### src/rtl/rram_ctrl_seq_if.sv
// Host/array-side signal bundle for the RRAM sequencing controller.
// master = host and array periphery, slave = rram_ctrl_seq.
interface rram_ctrl_seq_if #(
    parameter int B_SIZE = 2,
    parameter int X_SIZE = 4,
    parameter int Y_SIZE = 5
);
    logic                      EN;
    logic                      RW;
    logic [X_SIZE-1:0]         X_ADDRESS_IN;
    logic [Y_SIZE-1:0]         Y_ADDRESS_IN;
    logic [B_SIZE-1:0]         DATA_IN;
    logic [B_SIZE-1:0]         SA_OUT;
    logic                      READY;
    logic [(1<<X_SIZE)-1:0]    P_DECODER_OUT;
    logic [(1<<X_SIZE)-1:0]    NOT_P_DECODER_OUT;
    logic [(1<<X_SIZE)-1:0]    N_DECODER_OUT;
    logic [(1<<X_SIZE)-1:0]    NOT_N_DECODER_OUT;
    logic [(1<<Y_SIZE)-1:0]    Y_DECODER_OUT;
    logic                      P_EN_REF;
    logic                      NOT_P_EN_REF;
    logic [B_SIZE-1:0]         WRITE_DATA;
    logic                      READ;
    logic                      WRITE;
    logic                      PRE;
    logic                      DVLP;
    logic                      EN_SA;
    logic [B_SIZE-1:0]         DATA_OUT;
    logic                      DATA_VALID;
    logic                      WRITE_DONE;
    logic                      ERROR;

    modport master (
        output EN, RW, X_ADDRESS_IN, Y_ADDRESS_IN, DATA_IN, SA_OUT,
        input  READY, P_DECODER_OUT, NOT_P_DECODER_OUT,
        input  N_DECODER_OUT, NOT_N_DECODER_OUT, Y_DECODER_OUT,
        input  P_EN_REF, NOT_P_EN_REF, WRITE_DATA,
        input  READ, WRITE, PRE, DVLP, EN_SA,
        input  DATA_OUT, DATA_VALID, WRITE_DONE, ERROR
    );

    modport slave (
        input  EN, RW, X_ADDRESS_IN, Y_ADDRESS_IN, DATA_IN, SA_OUT,
        output READY, P_DECODER_OUT, NOT_P_DECODER_OUT,
        output N_DECODER_OUT, NOT_N_DECODER_OUT, Y_DECODER_OUT,
        output P_EN_REF, NOT_P_EN_REF, WRITE_DATA,
        output READ, WRITE, PRE, DVLP, EN_SA,
        output DATA_OUT, DATA_VALID, WRITE_DONE, ERROR
    );
endinterface

### src/rtl/rram_ctrl_seq.sv
// RRAM array sequencing controller: programmable read/write phases.
// Define RRAM_CTRL_VERIFY_EN to add the program-and-verify loop.
module rram_ctrl_seq #(
    parameter int B_SIZE       = 2,
    parameter int X_SIZE       = 4,
    parameter int Y_SIZE       = 5,
    parameter int PRE_CYCLES   = 1,
    parameter int DVLP_CYCLES  = 1,
    parameter int SENSE_CYCLES = 1,
    parameter int WRITE_CYCLES = 2,
    parameter int MAX_RETRY    = 3
) (
    input logic           clk,
    input logic           reset,
    rram_ctrl_seq_if.slave bus
);
    localparam int XW = 1 << X_SIZE;
    localparam int YW = 1 << Y_SIZE;

    localparam int M1 = (PRE_CYCLES > DVLP_CYCLES) ? PRE_CYCLES : DVLP_CYCLES;
    localparam int M2 = (SENSE_CYCLES > WRITE_CYCLES) ? SENSE_CYCLES : WRITE_CYCLES;
    localparam int MC = (M1 > M2) ? M1 : M2;
    localparam int CW = $clog2(MC) + 1;

    localparam logic [CW-1:0] PRE_LD   = CW'(PRE_CYCLES - 1);
    localparam logic [CW-1:0] DVLP_LD  = CW'(DVLP_CYCLES - 1);
    localparam logic [CW-1:0] SENSE_LD = CW'(SENSE_CYCLES - 1);
    localparam logic [CW-1:0] WRITE_LD = CW'(WRITE_CYCLES - 1);

    localparam logic [2:0] S_IDLE = 3'b000;
    localparam logic [2:0] S_RPH1 = 3'b001;
    localparam logic [2:0] S_RPH2 = 3'b010;
    localparam logic [2:0] S_RPH3 = 3'b011;
    localparam logic [2:0] S_WPH1 = 3'b100;
    localparam logic [2:0] S_VFY  = 3'b101;

    logic [2:0]        state_q, state_d;
    logic [CW-1:0]     cnt_q, cnt_d;
    logic [X_SIZE-1:0] x_q, x_d;
    logic [Y_SIZE-1:0] y_q, y_d;
    logic [B_SIZE-1:0] wdata_q, wdata_d;
    logic [B_SIZE-1:0] dout_q, dout_d;
    logic              dvalid_q, dvalid_d;
    logic              wdone_q, wdone_d;
    logic              ready_q, ready_d;
    logic              read_q, read_d;
    logic              write_q, write_d;
    logic              pre_q, pre_d;
    logic              dvlp_q, dvlp_d;
    logic              ensa_q, ensa_d;
    logic              pref_q, pref_d;
    logic [XW-1:0]     pdec_q, pdec_d;
    logic [XW-1:0]     ndec_q, ndec_d;
    logic [YW-1:0]     ydec_q, ydec_d;
    logic              v_pre, v_dvlp, v_sense, in_vfy;

`ifdef RRAM_CTRL_VERIFY_EN
    localparam int RTW = (MAX_RETRY > 0) ? $clog2(MAX_RETRY + 1) : 1;

    logic [1:0]     vph_q, vph_d;
    logic [RTW-1:0] retry_q, retry_d;
    logic           err_q, err_d;
`endif

    // Next-state, phase timing and registered output decode
    always_comb begin
        state_d  = state_q;
        cnt_d    = cnt_q;
        x_d      = x_q;
        y_d      = y_q;
        wdata_d  = wdata_q;
        dout_d   = dout_q;
        dvalid_d = 1'b0;
        wdone_d  = 1'b0;
`ifdef RRAM_CTRL_VERIFY_EN
        vph_d    = vph_q;
        retry_d  = retry_q;
        err_d    = 1'b0;
`endif
        case (state_q)
            S_IDLE: begin
                if (bus.EN && ready_q) begin
                    x_d = bus.X_ADDRESS_IN;
                    y_d = bus.Y_ADDRESS_IN;
`ifdef RRAM_CTRL_VERIFY_EN
                    retry_d = '0;
`endif
                    if (bus.RW) begin
                        state_d = S_RPH1;
                        cnt_d   = PRE_LD;
                    end else begin
                        state_d = S_WPH1;
                        cnt_d   = WRITE_LD;
                        wdata_d = bus.DATA_IN;
                    end
                end
            end
            S_RPH1: begin
                if (cnt_q == '0) begin
                    state_d = S_RPH2;
                    cnt_d   = DVLP_LD;
                end else begin
                    cnt_d = cnt_q - 1'b1;
                end
            end
            S_RPH2: begin
                if (cnt_q == '0) begin
                    state_d = S_RPH3;
                    cnt_d   = SENSE_LD;
                end else begin
                    cnt_d = cnt_q - 1'b1;
                end
            end
            S_RPH3: begin
                if (cnt_q == '0) begin
                    state_d  = S_IDLE;
                    cnt_d    = '0;
                    dout_d   = bus.SA_OUT;
                    dvalid_d = 1'b1;
                end else begin
                    cnt_d = cnt_q - 1'b1;
                end
            end
            S_WPH1: begin
                if (cnt_q == '0) begin
`ifdef RRAM_CTRL_VERIFY_EN
                    state_d = S_VFY;
                    vph_d   = 2'd0;
                    cnt_d   = PRE_LD;
`else
                    state_d = S_IDLE;
                    cnt_d   = '0;
                    wdone_d = 1'b1;
`endif
                end else begin
                    cnt_d = cnt_q - 1'b1;
                end
            end
`ifdef RRAM_CTRL_VERIFY_EN
            S_VFY: begin
                if (cnt_q != '0) begin
                    cnt_d = cnt_q - 1'b1;
                end else if (vph_q == 2'd0) begin
                    vph_d = 2'd1;
                    cnt_d = DVLP_LD;
                end else if (vph_q == 2'd1) begin
                    vph_d = 2'd2;
                    cnt_d = SENSE_LD;
                end else if (bus.SA_OUT == wdata_q) begin
                    state_d = S_IDLE;
                    cnt_d   = '0;
                    wdone_d = 1'b1;
                end else if (retry_q < RTW'(MAX_RETRY)) begin
                    retry_d = retry_q + 1'b1;
                    state_d = S_WPH1;
                    cnt_d   = WRITE_LD;
                end else begin
                    state_d = S_IDLE;
                    cnt_d   = '0;
                    wdone_d = 1'b1;
                    err_d   = 1'b1;
                end
            end
`endif
            default: begin
                state_d = S_IDLE;
                cnt_d   = '0;
            end
        endcase

        in_vfy  = 1'b0;
        v_pre   = 1'b0;
        v_dvlp  = 1'b0;
        v_sense = 1'b0;
`ifdef RRAM_CTRL_VERIFY_EN
        in_vfy  = (state_d == S_VFY);
        v_pre   = in_vfy && (vph_d == 2'd0);
        v_dvlp  = in_vfy && (vph_d == 2'd1);
        v_sense = in_vfy && (vph_d == 2'd2);
`endif
        ready_d = (state_d == S_IDLE);
        pre_d   = (state_d == S_RPH1) || v_pre;
        dvlp_d  = (state_d == S_RPH2) || v_dvlp;
        ensa_d  = (state_d == S_RPH3) || v_sense;
        read_d  = pre_d || dvlp_d || ensa_d;
        pref_d  = read_d;
        write_d = (state_d == S_WPH1);
        pdec_d  = ready_d ? '0 : (XW'(1) << x_d);
        ndec_d  = write_d ? (XW'(1) << x_d) : '0;
        ydec_d  = ready_d ? '0 : (YW'(1) << y_d);
    end

    // State, counter, latched request and registered outputs
    always_ff @(posedge clk or negedge reset) begin
        if (!reset) begin
            state_q  <= S_IDLE;
            cnt_q    <= '0;
            x_q      <= '0;
            y_q      <= '0;
            wdata_q  <= '0;
            dout_q   <= '0;
            dvalid_q <= 1'b0;
            wdone_q  <= 1'b0;
            ready_q  <= 1'b1;
            read_q   <= 1'b0;
            write_q  <= 1'b0;
            pre_q    <= 1'b0;
            dvlp_q   <= 1'b0;
            ensa_q   <= 1'b0;
            pref_q   <= 1'b0;
            pdec_q   <= '0;
            ndec_q   <= '0;
            ydec_q   <= '0;
        end else begin
            state_q  <= state_d;
            cnt_q    <= cnt_d;
            x_q      <= x_d;
            y_q      <= y_d;
            wdata_q  <= wdata_d;
            dout_q   <= dout_d;
            dvalid_q <= dvalid_d;
            wdone_q  <= wdone_d;
            ready_q  <= ready_d;
            read_q   <= read_d;
            write_q  <= write_d;
            pre_q    <= pre_d;
            dvlp_q   <= dvlp_d;
            ensa_q   <= ensa_d;
            pref_q   <= pref_d;
            pdec_q   <= pdec_d;
            ndec_q   <= ndec_d;
            ydec_q   <= ydec_d;
        end
    end

`ifdef RRAM_CTRL_VERIFY_EN
    // Verify sub-phase, retry count and error flag
    always_ff @(posedge clk or negedge reset) begin
        if (!reset) begin
            vph_q   <= 2'd0;
            retry_q <= '0;
            err_q   <= 1'b0;
        end else begin
            vph_q   <= vph_d;
            retry_q <= retry_d;
            err_q   <= err_d;
        end
    end

    assign bus.ERROR = err_q;
`else
    assign bus.ERROR = 1'b0;
`endif

    assign bus.READY             = ready_q;
    assign bus.P_DECODER_OUT     = pdec_q;
    assign bus.NOT_P_DECODER_OUT = ~pdec_q;
    assign bus.N_DECODER_OUT     = ndec_q;
    assign bus.NOT_N_DECODER_OUT = ~ndec_q;
    assign bus.Y_DECODER_OUT     = ydec_q;
    assign bus.P_EN_REF          = pref_q;
    assign bus.NOT_P_EN_REF      = ~pref_q;
    assign bus.WRITE_DATA        = wdata_q;
    assign bus.READ              = read_q;
    assign bus.WRITE             = write_q;
    assign bus.PRE               = pre_q;
    assign bus.DVLP              = dvlp_q;
    assign bus.EN_SA             = ensa_q;
    assign bus.DATA_OUT          = dout_q;
    assign bus.DATA_VALID        = dvalid_q;
    assign bus.WRITE_DONE        = wdone_q;
endmodule

### src/flat_wrapper.sv
// flat-port wrapper written by rule: the top's interface ports become plain ports
module rram_ctrl_seq_flat 
#(
    parameter int B_SIZE       = 2,
    parameter int X_SIZE       = 4,
    parameter int Y_SIZE       = 5,
    parameter int PRE_CYCLES   = 1,
    parameter int DVLP_CYCLES  = 1,
    parameter int SENSE_CYCLES = 1,
    parameter int WRITE_CYCLES = 2,
    parameter int MAX_RETRY    = 3
)
  (clk, reset, bus_EN, bus_RW, bus_X_ADDRESS_IN, bus_Y_ADDRESS_IN, bus_DATA_IN, bus_SA_OUT, bus_READY, bus_P_DECODER_OUT, bus_NOT_P_DECODER_OUT, bus_N_DECODER_OUT, bus_NOT_N_DECODER_OUT, bus_Y_DECODER_OUT, bus_P_EN_REF, bus_NOT_P_EN_REF, bus_WRITE_DATA, bus_READ, bus_WRITE, bus_PRE, bus_DVLP, bus_EN_SA, bus_DATA_OUT, bus_DATA_VALID, bus_WRITE_DONE, bus_ERROR);
  rram_ctrl_seq_if #(.B_SIZE(B_SIZE), .X_SIZE(X_SIZE), .Y_SIZE(Y_SIZE)) bus_i ();
  input logic clk;
  input logic reset;
  input wire logic [$bits(bus_i.EN)-1:0] bus_EN;
  input wire logic [$bits(bus_i.RW)-1:0] bus_RW;
  input wire logic [$bits(bus_i.X_ADDRESS_IN)-1:0] bus_X_ADDRESS_IN;
  input wire logic [$bits(bus_i.Y_ADDRESS_IN)-1:0] bus_Y_ADDRESS_IN;
  input wire logic [$bits(bus_i.DATA_IN)-1:0] bus_DATA_IN;
  input wire logic [$bits(bus_i.SA_OUT)-1:0] bus_SA_OUT;
  output wire logic [$bits(bus_i.READY)-1:0] bus_READY;
  output wire logic [$bits(bus_i.P_DECODER_OUT)-1:0] bus_P_DECODER_OUT;
  output wire logic [$bits(bus_i.NOT_P_DECODER_OUT)-1:0] bus_NOT_P_DECODER_OUT;
  output wire logic [$bits(bus_i.N_DECODER_OUT)-1:0] bus_N_DECODER_OUT;
  output wire logic [$bits(bus_i.NOT_N_DECODER_OUT)-1:0] bus_NOT_N_DECODER_OUT;
  output wire logic [$bits(bus_i.Y_DECODER_OUT)-1:0] bus_Y_DECODER_OUT;
  output wire logic [$bits(bus_i.P_EN_REF)-1:0] bus_P_EN_REF;
  output wire logic [$bits(bus_i.NOT_P_EN_REF)-1:0] bus_NOT_P_EN_REF;
  output wire logic [$bits(bus_i.WRITE_DATA)-1:0] bus_WRITE_DATA;
  output wire logic [$bits(bus_i.READ)-1:0] bus_READ;
  output wire logic [$bits(bus_i.WRITE)-1:0] bus_WRITE;
  output wire logic [$bits(bus_i.PRE)-1:0] bus_PRE;
  output wire logic [$bits(bus_i.DVLP)-1:0] bus_DVLP;
  output wire logic [$bits(bus_i.EN_SA)-1:0] bus_EN_SA;
  output wire logic [$bits(bus_i.DATA_OUT)-1:0] bus_DATA_OUT;
  output wire logic [$bits(bus_i.DATA_VALID)-1:0] bus_DATA_VALID;
  output wire logic [$bits(bus_i.WRITE_DONE)-1:0] bus_WRITE_DONE;
  output wire logic [$bits(bus_i.ERROR)-1:0] bus_ERROR;
  assign bus_i.EN = bus_EN;
  assign bus_i.RW = bus_RW;
  assign bus_i.X_ADDRESS_IN = bus_X_ADDRESS_IN;
  assign bus_i.Y_ADDRESS_IN = bus_Y_ADDRESS_IN;
  assign bus_i.DATA_IN = bus_DATA_IN;
  assign bus_i.SA_OUT = bus_SA_OUT;
  assign bus_READY = bus_i.READY;
  assign bus_P_DECODER_OUT = bus_i.P_DECODER_OUT;
  assign bus_NOT_P_DECODER_OUT = bus_i.NOT_P_DECODER_OUT;
  assign bus_N_DECODER_OUT = bus_i.N_DECODER_OUT;
  assign bus_NOT_N_DECODER_OUT = bus_i.NOT_N_DECODER_OUT;
  assign bus_Y_DECODER_OUT = bus_i.Y_DECODER_OUT;
  assign bus_P_EN_REF = bus_i.P_EN_REF;
  assign bus_NOT_P_EN_REF = bus_i.NOT_P_EN_REF;
  assign bus_WRITE_DATA = bus_i.WRITE_DATA;
  assign bus_READ = bus_i.READ;
  assign bus_WRITE = bus_i.WRITE;
  assign bus_PRE = bus_i.PRE;
  assign bus_DVLP = bus_i.DVLP;
  assign bus_EN_SA = bus_i.EN_SA;
  assign bus_DATA_OUT = bus_i.DATA_OUT;
  assign bus_DATA_VALID = bus_i.DATA_VALID;
  assign bus_WRITE_DONE = bus_i.WRITE_DONE;
  assign bus_ERROR = bus_i.ERROR;
  rram_ctrl_seq #(.B_SIZE(B_SIZE), .X_SIZE(X_SIZE), .Y_SIZE(Y_SIZE), .PRE_CYCLES(PRE_CYCLES), .DVLP_CYCLES(DVLP_CYCLES), .SENSE_CYCLES(SENSE_CYCLES), .WRITE_CYCLES(WRITE_CYCLES), .MAX_RETRY(MAX_RETRY)) u_core (.clk(clk), .reset(reset), .bus(bus_i));
endmodule
### config.mk
export PLATFORM = asap7
export DESIGN_NAME = rram_ctrl_seq_flat
export DESIGN_NICKNAME = d
export VERILOG_FILES = /design/src/rtl/rram_ctrl_seq_if.sv /design/src/rtl/rram_ctrl_seq.sv /design/src/flat_wrapper.sv
export SDC_FILE = /design/constraint.sdc
export NUM_CORES = 1
export LEC_CHECK = 0
export BUFFER_PORTS_ARGS = -buffer_cell BUFx3_ASAP7_75t_R
export CAP_MARGIN = 10
export CORE_MARGIN = 1.2
export CORE_UTILIZATION = 30
export CORNER = WC
export DETAILED_ROUTE_END_ITERATION = 8
export PLACE_DENSITY = 0.5
export SLEW_MARGIN = 10
export SYNTH_ARGS = -nofsm -noshare
export SYNTH_HDL_FRONTEND = slang
export SYNTH_SLANG_ARGS = --single-unit
### constraint.sdc
# times in ps, capacitances in fF
create_clock -name clk -period 580 [get_ports clk]
set_input_delay 116 -clock clk [delete_from_list [all_inputs] [get_ports clk]]
set_output_delay 116 -clock clk [all_outputs]
set_load 0.5 [all_outputs]
==> summary by stage, run 1 <==
Global routing
The first global-routing pass estimated 2040 um of wire. The all-layer global routing usage is 6.068%. The via count of the first global-routing pass is 3,943. The total overflow left after global routing is 0.

Entering global routing, the biggest net connects 51 pins.

CTS
Post-CTS repair changed the size of 0 cells. The clock slew seen by the registers of the worst setup and hold paths is 39 ps. The deepest clock path buffer count is 2. The later pin in the worst-skew pair is clocked with a latency of 95 ps.

The H-tree depth is 3. TritonCTS built the clock tree. Once the clock tree was built, the setup fixing pass inserted 0 buffers.

CTS placed an instance of BUFx4_ASAP7_75t_R at the clock tree root. For this design, the CTS-stage hold fixing added 0 buffers. The tree built by TritonCTS fans out to 89 sinks. The number of clock buffers inserted by TritonCTS is 9.

Timing
The worst hold slack is 43.75 ps. Setup repair after global routing left no endpoint under its margin. The worst clock skew on the final layout is 6.375 ps. The worst slew margin relative to its limit is 39.74%. The final critical-path setup slack is 51.47 ps.

Setup violations remaining at the end of the flow were counted as 0. The final count of hold timing violations is 0. Timing would allow up to 1892 MHz.

The actual slew at the worst max-slew pin is 192.8 ps. The final count of pins violating max slew is 0. The minimum period implied by the final worst setup slack is 528.5 ps. Setup total negative slack on the finished layout was measured at 0 ps. The final worst-path cycle share is 91.13%.

Outcome
The flow ran to the end, and the final reports show no timing, DRC or antenna violations.

Floorplan
Pin placement for this block handled 128 I/O pins. The width of the chip is 16.45 um. The floorplan has 51 rows.

The initial cell density of the core is 30.76%. The die outline area is 270.7 um^2. The die boundary height is 16.45 um. The core area is 192.6 um^2.

Placed design
The placement-stage worst setup slack is 60.10 ps. Input and output buffers added on the ports amount to 126. The half-perimeter wire length after placement is 1006 um. At the end of routability-driven placement, the weighted congestion stood at 0.5398. The instance area at placement is 75.63 um^2. The number of cells in the design after placement is 708.

Synthesis
Sequential elements use 56.95% of the synthesized area. For this run, the number of Yosys warnings is 1. After synthesis the cells add up to 59.24 um^2. The distinct cell type count of the synthesized netlist is 31.

Counting every instance in the synthesized netlist gives 408. The average instance area after synthesis is 0.1452 um^2. The flip-flop and latch count after synthesis is 89.

Cells and area
The register area is 33.74 um^2. The most common cell after layout, fill and taps aside is BUFx3_ASAP7_75t_R. For this run, the post-layout net count is 634. The library cells used most frequently in the layout, excluding fill and tap cells, are BUFx3_ASAP7_75t_R, INVx1_ASAP7_75t_R, DFFASRHQNx1_ASAP7_75t_R, TIEHIx1_ASAP7_75t_R. The footprint of the multi-input gates is 19.03 um^2. 0 antenna diodes ended up in the layout. The finished cells cover 77.27 um^2. Fill cells in the final layout number 1,012. The area added between synthesis and finish is 30.44%. The non-filler instance count after layout is 723.

Of the cells placed in the final design, the portion with a size suffix greater than 1 is 37.68%.

Drt
The count of unresolved DRC violations after routing is 0. Once detail routing completed, the nets flagged for antenna violations numbered 0. The average wire per cell in the routed design is 1.822 um. The via count of the routed design is 4,184. The routed wire length is 1317 um. The average via count per standard cell is 5.787. The number of violations reported at the end of detailed-routing iteration 0 is 87.

The first-pass detailed-route iteration total is 3.

Power
VDD sags by at most 2006 uV. Power spread over the standard cell area amounts to 6123 mW/mm^2. In this run the static leakage power is 905.0 nW.

Flow run
The max-capacitance violation count is 0.

Worst setup path
The longest individual stage delay on the worst path is 132 ps. STA classifies the critical path startpoint as a register. Of all nets on the critical path, the largest fanout is 41.

Traced cell by cell, the critical path runs through AND3x1, AND3x4, AO211x2, OR3x2, BUFx6f, AND3x2. The kind of critical path is reg2reg. The worst setup path is captured at a register. For the worst setup path, the data arrival time is 596 ps.

The data required time at the worst endpoint is 647 ps. The slowest stage of the critical path is the DFFASRHQNx1_ASAP7_75t_R cell.

Min path
The tightest min-delay check is of the in2reg type.
[critical path, delay by kind of cell, from the launching register on]
kind	cells	cell delay, ps
compound gates	1	64
flops	1	132
simple gates	4	241
buf+inv	1	46
[power breakdown]
part | total (mW) | switching (mW) | internal (mW)
Clock | 0.0828 | 0.0479 | 0.0349
Sequential | 0.169 | 0.0239 | 0.145
Combinational | 0.221 | 0.112 | 0.109
[synth_stat cells]
| library cell | n | area share (%) |
|---|---|---|
| OA211x2_ASAP7_75t_R | 1 | 0.20 |
| TIELOx1_ASAP7_75t_R | 1 | 0.074 |
| OAI21x1_ASAP7_75t_R | 2 | 0.39 |
| OR3x1_ASAP7_75t_R | 9 | 1.3 |
| DFFASRHQNx1_ASAP7_75t_R | 89 | 57 |
| NAND2x1_ASAP7_75t_R | 18 | 2.7 |
| INVx1_ASAP7_75t_R | 98 | 7.2 |
| NAND3x1_ASAP7_75t_R | 1 | 0.27 |
| NOR2x1_ASAP7_75t_R | 7 | 1.0 |
| AO211x2_ASAP7_75t_R | 1 | 0.39 |
| AOI21x1_ASAP7_75t_R | 1 | 0.20 |
| AO21x1_ASAP7_75t_R | 21 | 3.1 |
| AND4x1_ASAP7_75t_R | 7 | 1.2 |
| TIEHIx1_ASAP7_75t_R | 1 | 0.074 |
| OR5x1_ASAP7_75t_R | 1 | 0.20 |
| AND5x1_ASAP7_75t_R | 1 | 0.20 |
| OR4x1_ASAP7_75t_R | 1 | 0.17 |
| XNOR2x2_ASAP7_75t_R | 1 | 0.27 |
| BUFx4f_ASAP7_75t_R | 1 | 0.20 |
| OR3x2_ASAP7_75t_R | 1 | 0.17 |
| BUFx6f_ASAP7_75t_R | 6 | 1.5 |
| AND3x2_ASAP7_75t_R | 38 | 6.5 |
| AND3x4_ASAP7_75t_R | 2 | 0.69 |
| OR2x2_ASAP7_75t_R | 5 | 0.74 |
| BUFx3_ASAP7_75t_R | 1 | 0.15 |
| OA31x2_ASAP7_75t_R | 1 | 0.37 |
| AO32x1_ASAP7_75t_R | 3 | 0.59 |
| BUFx2_ASAP7_75t_R | 14 | 1.7 |
| AND2x2_ASAP7_75t_R | 24 | 3.5 |
| OA21x2_ASAP7_75t_R | 13 | 2.2 |
| AND3x1_ASAP7_75t_R | 38 | 5.6 |
[sequential cells by signal, indices dropped and copies added (netlist names)]
name and cells:
u_core.bus.Y_DECODER_OUT 32, u_core.bus.DATA_OUT 2, u_core.bus.PRE 1, u_core.bus.N_DECODER_OUT 16, u_core.bus.DVLP 1, u_core.bus.EN_SA 1
u_core.cnt_q 2, u_core.x_q 4, u_core.state_q 3, u_core.bus.READ 1, u_core.bus.DATA_VALID 1, u_core.bus.READY 1
u_core.bus.P_DECODER_OUT 16, u_core.bus.WRITE_DATA 2, u_core.y_q 5, u_core.bus.WRITE_DONE 1
[final cells by class]
cell class | count | share of cell area [%]
tie cells | 90 | 5.094
well taps | 102 | 3.849
clock buffers | 12 | 1.736
flip-flops and latches | 89 | 43.66
inverters | 98 | 5.547
clock inverters | 3 | 0.3962
multi-input cells | 197 | 24.62
repair buffers | 132 | 15.09
[per-layer routing]
metal  GRT usage (%)  vias to the layer above  wire [um]
M7                 0                        -          0
M6                 0                        0          0
M5             2.469                        0         69
M4             2.740                       76        139
M3             11.48                      225        611
M2             13.24                     2288        496
M1                 -                     1595          -
[cells by family (layout without fill, tap and decap cells)]
family                    Yosys count  count (layout)  synth area share [%]
and+or+nand+nor                   153             153                 24.37
buffers and inverters             120             245                 10.78
DFF                                89              89                 56.95
AOI/OAI and AO/OA                  43              43                 7.482
other                               2              90                0.1477
xor gates and xnor gates            1               1                0.2707
[per-stage QoR]
| stage | utilization [%] | total power [mW] |
|---|---|---|
| 4_1_cts | 40.12 | 0.4779 |
| 3_5_place_dp | 39.27 | 0.3965 |
| 6_report | 40.12 | 0.4731 |
| 5_1_grt | 40.12 | 0.4962 |
| 3_3_place_gp | 39.27 | 0.3942 |
| 2_1_floorplan | - | 0.3409 |
[path summary, 6_finish.rpt]
check	startpoint	endpoint	slack [ps]	cells past startpoint
setup / recovery	u_core.state_q[2]	u_core.bus.Y_DECODER_OUT[20]	51	6
hold / removal	bus_SA_OUT[0]	u_core.bus.DATA_OUT[0]	44	2
setup reg to reg	u_core.state_q[2]	u_core.bus.Y_DECODER_OUT[20]	51	6
hold reg to reg	u_core.bus.WRITE_DATA[1]	u_core.bus.WRITE_DATA[1]	104	2
max in group asynchronous	reset	u_core.bus.Y_DECODER_OUT[29]	375	2
min in group asynchronous	reset	u_core.bus.Y_DECODER_OUT[0]	49	1
No activity file was read; power rests on OpenSTA's default activity.
==> run 2: changes to the inputs <==
Settings changed: PLACE_DENSITY 0.5 to 0.52, SKIP_LAST_GASP set to 1.
Clock period 580 ps to 430 ps, I/O delays scaled along.
==> run 2 against run 1 <==
Net effect:
- critical endpoint is now u_core.bus.Y_DECODER_OUT[10]
- global-route usage is 0.10 points higher
- clock power is 58% higher
- combinational power is 50% higher
- fmax is 22% higher
- critical path type unchanged
- wire length is 3.2% higher
- the run now ends with negative setup slack unresolved
- highest routed layer unchanged
- sequential share of layout area is 1.5 points lower
- critical path depth is 1 higher
==> summary by stage, run 2 (synthesized netlist as in run 1, its figures left out) <==
Placed design
The port buffer count is 126 (unchanged). The instance area at placement is 77.23 um^2 (was 75.63 um^2). The half-perimeter wire length after placement is 1071 um (was 1006 um).

The placement-stage worst setup slack is 1.720 ps (was 60.10 ps). The number of cells in the design after placement is 726 (was 708). The final RePlAce weighted congestion is 0.5547 (was 0.5398).

CTS
The worst-skew pair later-pin latency came to 97 ps (was 95 ps). The deepest clock path buffer count came to 2 (unchanged). The clock root buffer is BUFx4_ASAP7_75t_R (unchanged).

The H-tree depth is 3 (unchanged). The CTS tree is done (unchanged). The clock slew seen by the registers of the worst setup and hold paths is 42 ps (was 39 ps). The number of clock buffers inserted by TritonCTS is 9 (unchanged). The number of clock sinks is 89 (unchanged).

Timing
The count of endpoints failing setup in the final report is 1 (was 0). The worst slew margin relative to its limit came to 42.90% (was 39.74%). The minimum period implied by the final worst setup slack is 432.1 ps (was 528.5 ps).

The final critical-path setup slack is -2.146 ps (was 51.47 ps). The final count of pins violating max slew came to 0 (unchanged). The worst clock skew on the final layout is 7.804 ps (was 6.375 ps). The final count of hold timing violations is 0 (unchanged).

Setup repair after global routing missed its margin: true (was false). The setup total negative slack is -2.146 ps (was 0 ps). The maximum frequency from static timing analysis is 2314 MHz (was 1892 MHz).

The final worst-path cycle share came to 100.5% (was 91.13%). The actual slew at the worst max-slew pin is 182.7 ps (was 192.8 ps).

Global routing
The final global-route overflow total is 0 (unchanged). The most crowded layer after global routing is M2 (unchanged). The first-pass GRT wire length is 2084 um (was 2040 um). The via count of the first global-routing pass is 4,122 (was 3,943).

The M3 layer usage reported by global route is 12.37% (was 11.48%). The routing usage on M2 is 12.93% (was 13.24%). The pin count of the biggest net entering global routing is 47 (was 51). The all-layer global routing usage is 6.170% (was 6.068%). The global routing usage on M4 is 2.549% (was 2.740%).

Cells and area
The final core utilization is 41.56% (was 40.12%). Commonest cells after routing, fill and taps aside: BUFx3_ASAP7_75t_R, INVx1_ASAP7_75t_R, DFFASRHQNx1_ASAP7_75t_R, TIEHIx1_ASAP7_75t_R (unchanged). The number of flip-flops under the largest register name came to 32 (unchanged).

The non-filler instance count after layout was 749 (was 723). The number of diodes added for antenna fixing is 0 (unchanged). The area added between synthesis and finish is 35.12% (was 30.44%). The most common cell after layout, fill and taps aside was BUFx3_ASAP7_75t_R (unchanged).

The final design instance area without fill was 80.04 um^2 (was 77.27 um^2). The number of filler cells placed in the layout was 1,023 (was 1,012). The total number of nets in the final design is 659 (was 634). The share of layout cells above drive strength 1 came to 40.49% (was 37.68%).

Floorplan
The width of the chip came to 16.45 um (unchanged). The initial cell density of the core came to 30.76% (unchanged). The die boundary height was 16.45 um (unchanged). The row count came to 51 (unchanged). The core area is 192.6 um^2 (unchanged).

The die outline area is 270.7 um^2 (unchanged). The total I/O pin count is 128 (unchanged).

Worst setup path
The family with the most delay on the worst path is simple AND/OR/NAND/NOR gates (unchanged). Critical-path cell list: BUFx3, AND3x1, OA211x2, AO211x2, OR3x2, BUFx6f, AND3x4 (was AND3x1, AND3x4, AO211x2, OR3x2, BUFx6f, AND3x2). The kind of critical path is reg2reg (unchanged). The data arrival time of the critical path is 524 ps (was 596 ps). The cell at the slowest stage of the critical path is DFFASRHQNx1_ASAP7_75t_R (unchanged). The longest individual stage delay on the worst path is 112 ps (was 132 ps).

The data required time at the worst endpoint is 522 ps (was 647 ps). The largest driver fanout on the critical path was 15 (was 41). The critical path buffer and inverter count is 2 (was 1).

The critical path launch point type is a register (unchanged). The kind of capture point of the worst setup path is a register (unchanged).

Power
The share of total power in combinational logic is 48.0% (was 46.8%). The static leakage power is 966.9 nW (was 905.0 nW). The switching power total is 0.2585 mW (was 0.1838 mW). The portion of total power attributed to sequential cells is 32.9% (was 35.7%).

The cell-internal power was 0.4288 mW (was 0.2884 mW). The total power divided by cell area was 8598 mW/mm^2 (was 6123 mW/mm^2). The clock group share of total power is 19.0% (was 17.5%). The maximum VDD drop came to 2415 uV (was 2006 uV).

The fraction of power spent switching nets was 37.56% (was 38.85%).

Drt
The amount of wire on M3 after detailed routing is 659 um (was 611 um). The total M4 wirelength after detailed routing is 137 um (was 139 um). The count of unresolved DRC violations after routing is 0 (unchanged).

The average wire per cell in the routed design is 1.814 um (was 1.822 um). The number of antenna-violating nets in the routed design was 0 (unchanged). The via count of the routed design is 4,315 (was 4,184).

The number of violations reported at the end of detailed-routing iteration 0 is 79 (was 87). The first-pass detailed-route iteration total was 4 (was 3). The routed wire length was 1359 um (was 1317 um). The wire length on M2 is 486 um (was 496 um).

The average via count per standard cell is 5.761 (was 5.787).

Flow run
The max-capacitance violation count is 0 (unchanged).

Min path
The class of the worst hold path is in2reg (unchanged).

Outcome
The checks that failed: negative setup slack. Run status: finished with violations (was finished, final reports clean).
## run 2: cell count changes in the layout (fill, tap and decap cells not counted), sizes merged
cell / previous run / this run
BUF: 144 / 170
## run 2: final timing paths
kind                                                     end  cells past startpoint  slack, ps                     start
worst min register to register      u_core.bus.WRITE_DATA[1]                      2        106  u_core.bus.WRITE_DATA[1]
worst max register to register  u_core.bus.Y_DECODER_OUT[10]                      7         -2         u_core.state_q[0]
min in group asynchronous        u_core.bus.Y_DECODER_OUT[6]                      1         11                     reset
worst max-delay path            u_core.bus.Y_DECODER_OUT[10]                      7         -2         u_core.state_q[0]
worst min-delay path                  u_core.bus.DATA_OUT[0]                      2         11             bus_SA_OUT[0]
max in group asynchronous                      u_core.y_q[3]                      2        280                     reset
## run 2: worst register-to-register path, stage by stage, from the launching register on
cell and delay (ps):
DFFASRHQNx1_ASAP7_75t_R 112, BUFx3_ASAP7_75t_R 47, AND3x1_ASAP7_75t_R 28, OA211x2_ASAP7_75t_R 51
AO211x2_ASAP7_75t_R 43, OR3x2_ASAP7_75t_R 63, BUFx6f_ASAP7_75t_R 42, AND3x4_ASAP7_75t_R 42
## run 2: final cells by class
cell class	count	area, um^2	share of cell area (%)
Sequential cell	89	33.74	42.15
Multi-Input combinational cell	197	19.14	23.92
Timing Repair Buffer	157	13.91	17.38
Inverter	98	4.287	5.355
Tie cell	90	3.937	4.918
Tap cell	102	2.974	3.716
Clock buffer	13	1.735	2.168
Clock inverter	3	0.3208	0.4007
## run 2: through the flow
| step | total power, mW | hold WS [ps] |
|---|---|---|
| after floorplan | 0.4613 | 43.16 |
| after global placement | 0.5523 | 105.1 |
| after detailed placement | 0.5543 | 105.3 |
| after CTS | 0.6859 | 7.833 |
| after global routing | 0.7186 | 3.511 |
| final | 0.6882 | 11.00 |
## run 2: what timing repair did
action                                  4_1_cts  5_1_grt
resized for setup                             0        3
setup buffers                                 2        5
hold buffers                                  0        0
endpoints found under the setup margin       26       56
pin swaps                                     1        2
gates cloned                                  0        0
## run 2: power groups by stage
stage	combinational, mW	clock, mW	sequential [mW]
2_1_floorplan	0.239	0	0.222
3_3_place_gp	0.322	0	0.230
3_5_place_dp	0.323	0	0.231
4_1_cts	0.326	0.133	0.227
5_1_grt	0.350	0.139	0.230
6_report	0.331	0.131	0.226
## run 2: routing by layer
layer | part of all wire [%] | up-vias
M2 | 36 | 2320
M7 | 0 | -
M6 | 0 | 0
M1 | - | 1646
M5 | 5.5 | 0
M3 | 48 | 263
M4 | 10 | 86
==> run 3: changes to the inputs <==
Settings changed: CORE_MARGIN 1.2 to 2, PLACE_DENSITY 0.52 to 0.5.
Clock period 430 ps to 420 ps, I/O delays scaled along.
==> run 3 against run 2 <==
Net effect:
- the run still ends with negative setup slack unresolved
- clock skew down 1.2 ps
- combinational power up 3%
- worst hold slack worse by 3.2 ps
- register-to-register slack worse by 15 ps
- critical path type unchanged
- sequential share of layout area down 0.11 points
- via count down 0.90%
- sequential power about the same
- fmax down 1.1%
- clock power down 5%
- largest power group unchanged
- critical endpoint is now u_core.bus.Y_DECODER_OUT[11]
- first-iteration DRC count down 6.3%
==> summary by stage, run 3 (synthesized netlist as in run 1, its figures left out) <==
Outcome
Run status: finished with violations (unchanged). Violated checks: negative setup slack (unchanged).

Drt
The average wire per cell in the routed design is 1.923 um (was 1.814 um). The count of unresolved DRC violations after routing is 0 (unchanged). The amount of wire on M3 after detailed routing was 658 um (was 659 um). The total M4 wirelength after detailed routing is 138 um (was 137 um). The wire length on M2 is 579 um (was 486 um).

The number of antenna-violating nets in the routed design was 0 (unchanged). The first-pass detailed-route iteration total is 4 (unchanged). The average via count per standard cell is 5.686 (was 5.761). The via count of the routed design is 4,276 (was 4,315). The routed wire length is 1446 um (was 1359 um). The number of violations reported at the end of detailed-routing iteration 0 came to 74 (was 79).

Worst setup path
The critical path buffer and inverter count is 2 (unchanged). The cell at the slowest stage of the critical path is DFFASRHQNx1_ASAP7_75t_R (unchanged). The data arrival time of the critical path came to 528 ps (was 524 ps). The kind of capture point of the worst setup path is a register (unchanged). The family with the most delay on the worst path is simple AND/OR/NAND/NOR gates (unchanged). The setup slack of the most critical reg-to-reg path is -17 ps (was -2 ps).

The data required time at the worst endpoint is 511 ps (was 522 ps). The longest individual stage delay on the worst path is 111 ps (was 112 ps). The critical path launch point type is a register (unchanged). The largest driver fanout on the critical path was 14 (was 15). The kind of critical path is reg2reg (unchanged). Critical-path cell list: BUFx3, AND3x1, OA211x2, AO211x2, OR3x2, BUFx5, AND3x2 (was BUFx3, AND3x1, OA211x2, AO211x2, OR3x2, BUFx6f, AND3x4).

Floorplan
The die boundary height is 18.05 um (was 16.45 um). The width of the chip is 18.05 um (was 16.45 um). The initial cell density of the core was 30.76% (unchanged). The total I/O pin count is 128 (unchanged). The die outline area is 325.9 um^2 (was 270.7 um^2). The row count is 51 (unchanged).

The core area is 192.6 um^2 (unchanged).

Cells and area
Commonest cells after routing, fill and taps aside: BUFx3_ASAP7_75t_R, INVx1_ASAP7_75t_R, DFFASRHQNx1_ASAP7_75t_R, TIEHIx1_ASAP7_75t_R (unchanged). The share of layout cells above drive strength 1 is 41.38% (was 40.49%). The number of flip-flops under the largest register name is 32 (unchanged).

The final core utilization is 41.67% (was 41.56%). The number of diodes added for antenna fixing was 0 (unchanged). The total number of nets in the final design was 662 (was 659).

The most common cell after layout, fill and taps aside was BUFx3_ASAP7_75t_R (unchanged). The area added between synthesis and finish is 35.47% (was 35.12%). The number of filler cells placed in the layout is 1,026 (was 1,023).

Timing
The worst clock skew on the final layout is 6.557 ps (was 7.804 ps). The minimum period implied by the final worst setup slack is 437.1 ps (was 432.1 ps). The final count of pins violating max slew came to 0 (unchanged). The final worst-path cycle share came to 104.1% (was 100.5%). The count of endpoints failing setup in the final report came to 44 (was 1). The final count of hold timing violations was 0 (unchanged). Setup repair after global routing missed its margin: true (unchanged).

The worst slew margin relative to its limit is 55.22% (was 42.90%). The final critical-path setup slack is -17.12 ps (was -2.146 ps). The maximum frequency from static timing analysis is 2288 MHz (was 2314 MHz). The actual slew at the worst max-slew pin was 143.3 ps (was 182.7 ps).

Global routing
The all-layer global routing usage came to 5.314% (was 6.170%). The pin count of the biggest net entering global routing is 39 (was 47). The via count of the first global-routing pass is 3,944 (was 4,122). The final global-route overflow total is 0 (unchanged). The first-pass GRT wire length is 2189 um (was 2084 um).

Placed design
The half-perimeter wire length after placement is 1137 um (was 1071 um). The placement-stage worst setup slack came to -11.26 ps (was 1.720 ps). The port buffer count is 126 (unchanged). The final RePlAce weighted congestion is 0.5604 (was 0.5547).

CTS
The number of clock buffers inserted by TritonCTS is 9 (unchanged). The number of hold-repair buffers added at the cts stage is 0 (unchanged). The clock root buffer is BUFx4_ASAP7_75t_R (unchanged). The worst-skew pair later-pin latency is 96 ps (was 97 ps). The number of clock sinks is 89 (unchanged).

The CTS tree is done (unchanged). The H-tree depth came to 3 (unchanged). The deepest clock path buffer count came to 2 (unchanged). The clock slew seen by the registers of the worst setup and hold paths came to 42 ps (about the same).

Min path
The class of the worst hold path is in2async (was in2reg).

Power
The static leakage power is 968.3 nW (was 966.9 nW). The total power divided by cell area is 8663 mW/mm^2 (was 8598 mW/mm^2). The maximum VDD drop is 2432 uV (was 2415 uV).

Flow run
The max-capacitance violation count is 0 (unchanged).
==> run 3: cell type report <==
class	count	area [um^2]	share of cell area, %
Inverter	98	4.301	5.360
Tie cell	90	3.937	4.906
Timing Repair Buffer	160	14.04	17.50
Sequential cell	89	33.74	42.04
Tap cell	102	2.974	3.706
Multi-Input combinational cell	197	19.19	23.91
Clock buffer	12	1.473	1.835
Clock inverter	4	0.5978	0.7449
==> run 3: worst paths after layout <==
| path | start | endpoint | cells past startpoint |
|---|---|---|---|
| hold / removal | reset | u_core.bus.Y_DECODER_OUT[18] | 1 |
| max in group asynchronous | reset | u_core.bus.Y_DECODER_OUT[30] | 2 |
| setup reg to reg | u_core.state_q[0] | u_core.bus.Y_DECODER_OUT[11] | 7 |
| setup / recovery | u_core.state_q[0] | u_core.bus.Y_DECODER_OUT[11] | 7 |
| hold reg to reg | u_core.bus.WRITE_DATA[1] | u_core.bus.WRITE_DATA[1] | 2 |
| min in group clk | bus_SA_OUT[0] | u_core.bus.DATA_OUT[0] | 2 |
==> run 3: through the flow <==
| step | area (um^2) | hold slack, ps | TNS (ps) | total power [mW] | cells |
|---|---|---|---|---|---|
| 2_1_floorplan | 63.26 | 41.16 | -7.125 | 0.4734 | 496 |
| 3_3_place_gp | 77.96 | 104.4 | -149.8 | 0.5745 | 734 |
| 3_5_place_dp | 77.96 | 102.5 | -272.0 | 0.5760 | 734 |
| 4_1_cts | 80.13 | 5.517 | -480.8 | 0.7014 | 751 |
| 5_1_grt | 80.25 | 3.644 | -1018 | 0.7281 | 752 |
| 6_report | 80.25 | 7.845 | -408.5 | 0.6952 | 752 |
==> run 3: where the power goes <==
part	total, mW	internal, mW	switching, mW
registers	0.229	0.200	0.0292
logic	0.341	0.174	0.166
clock network	0.125	0.0552	0.0698
total	0.695	0.429	0.265
==> run 3: metal layers <==
metal	vias to the layer above	track usage, %	part of all wire (%)
M1	1652	-	-
M2	2299	11.88	40
M3	247	10.02	46
M4	78	2.440	9.5
M5	0	1.793	4.7
M6	0	0	0
M7	-	0	0
==> run 3: timing repair <==
action | in CTS | in global routing
endpoints found under the setup margin | 59 | 63
cloned | 0 | 0
pin swaps | 0 | 1
gates resized for setup | 2 | 3
setup buffers | 1 | 1
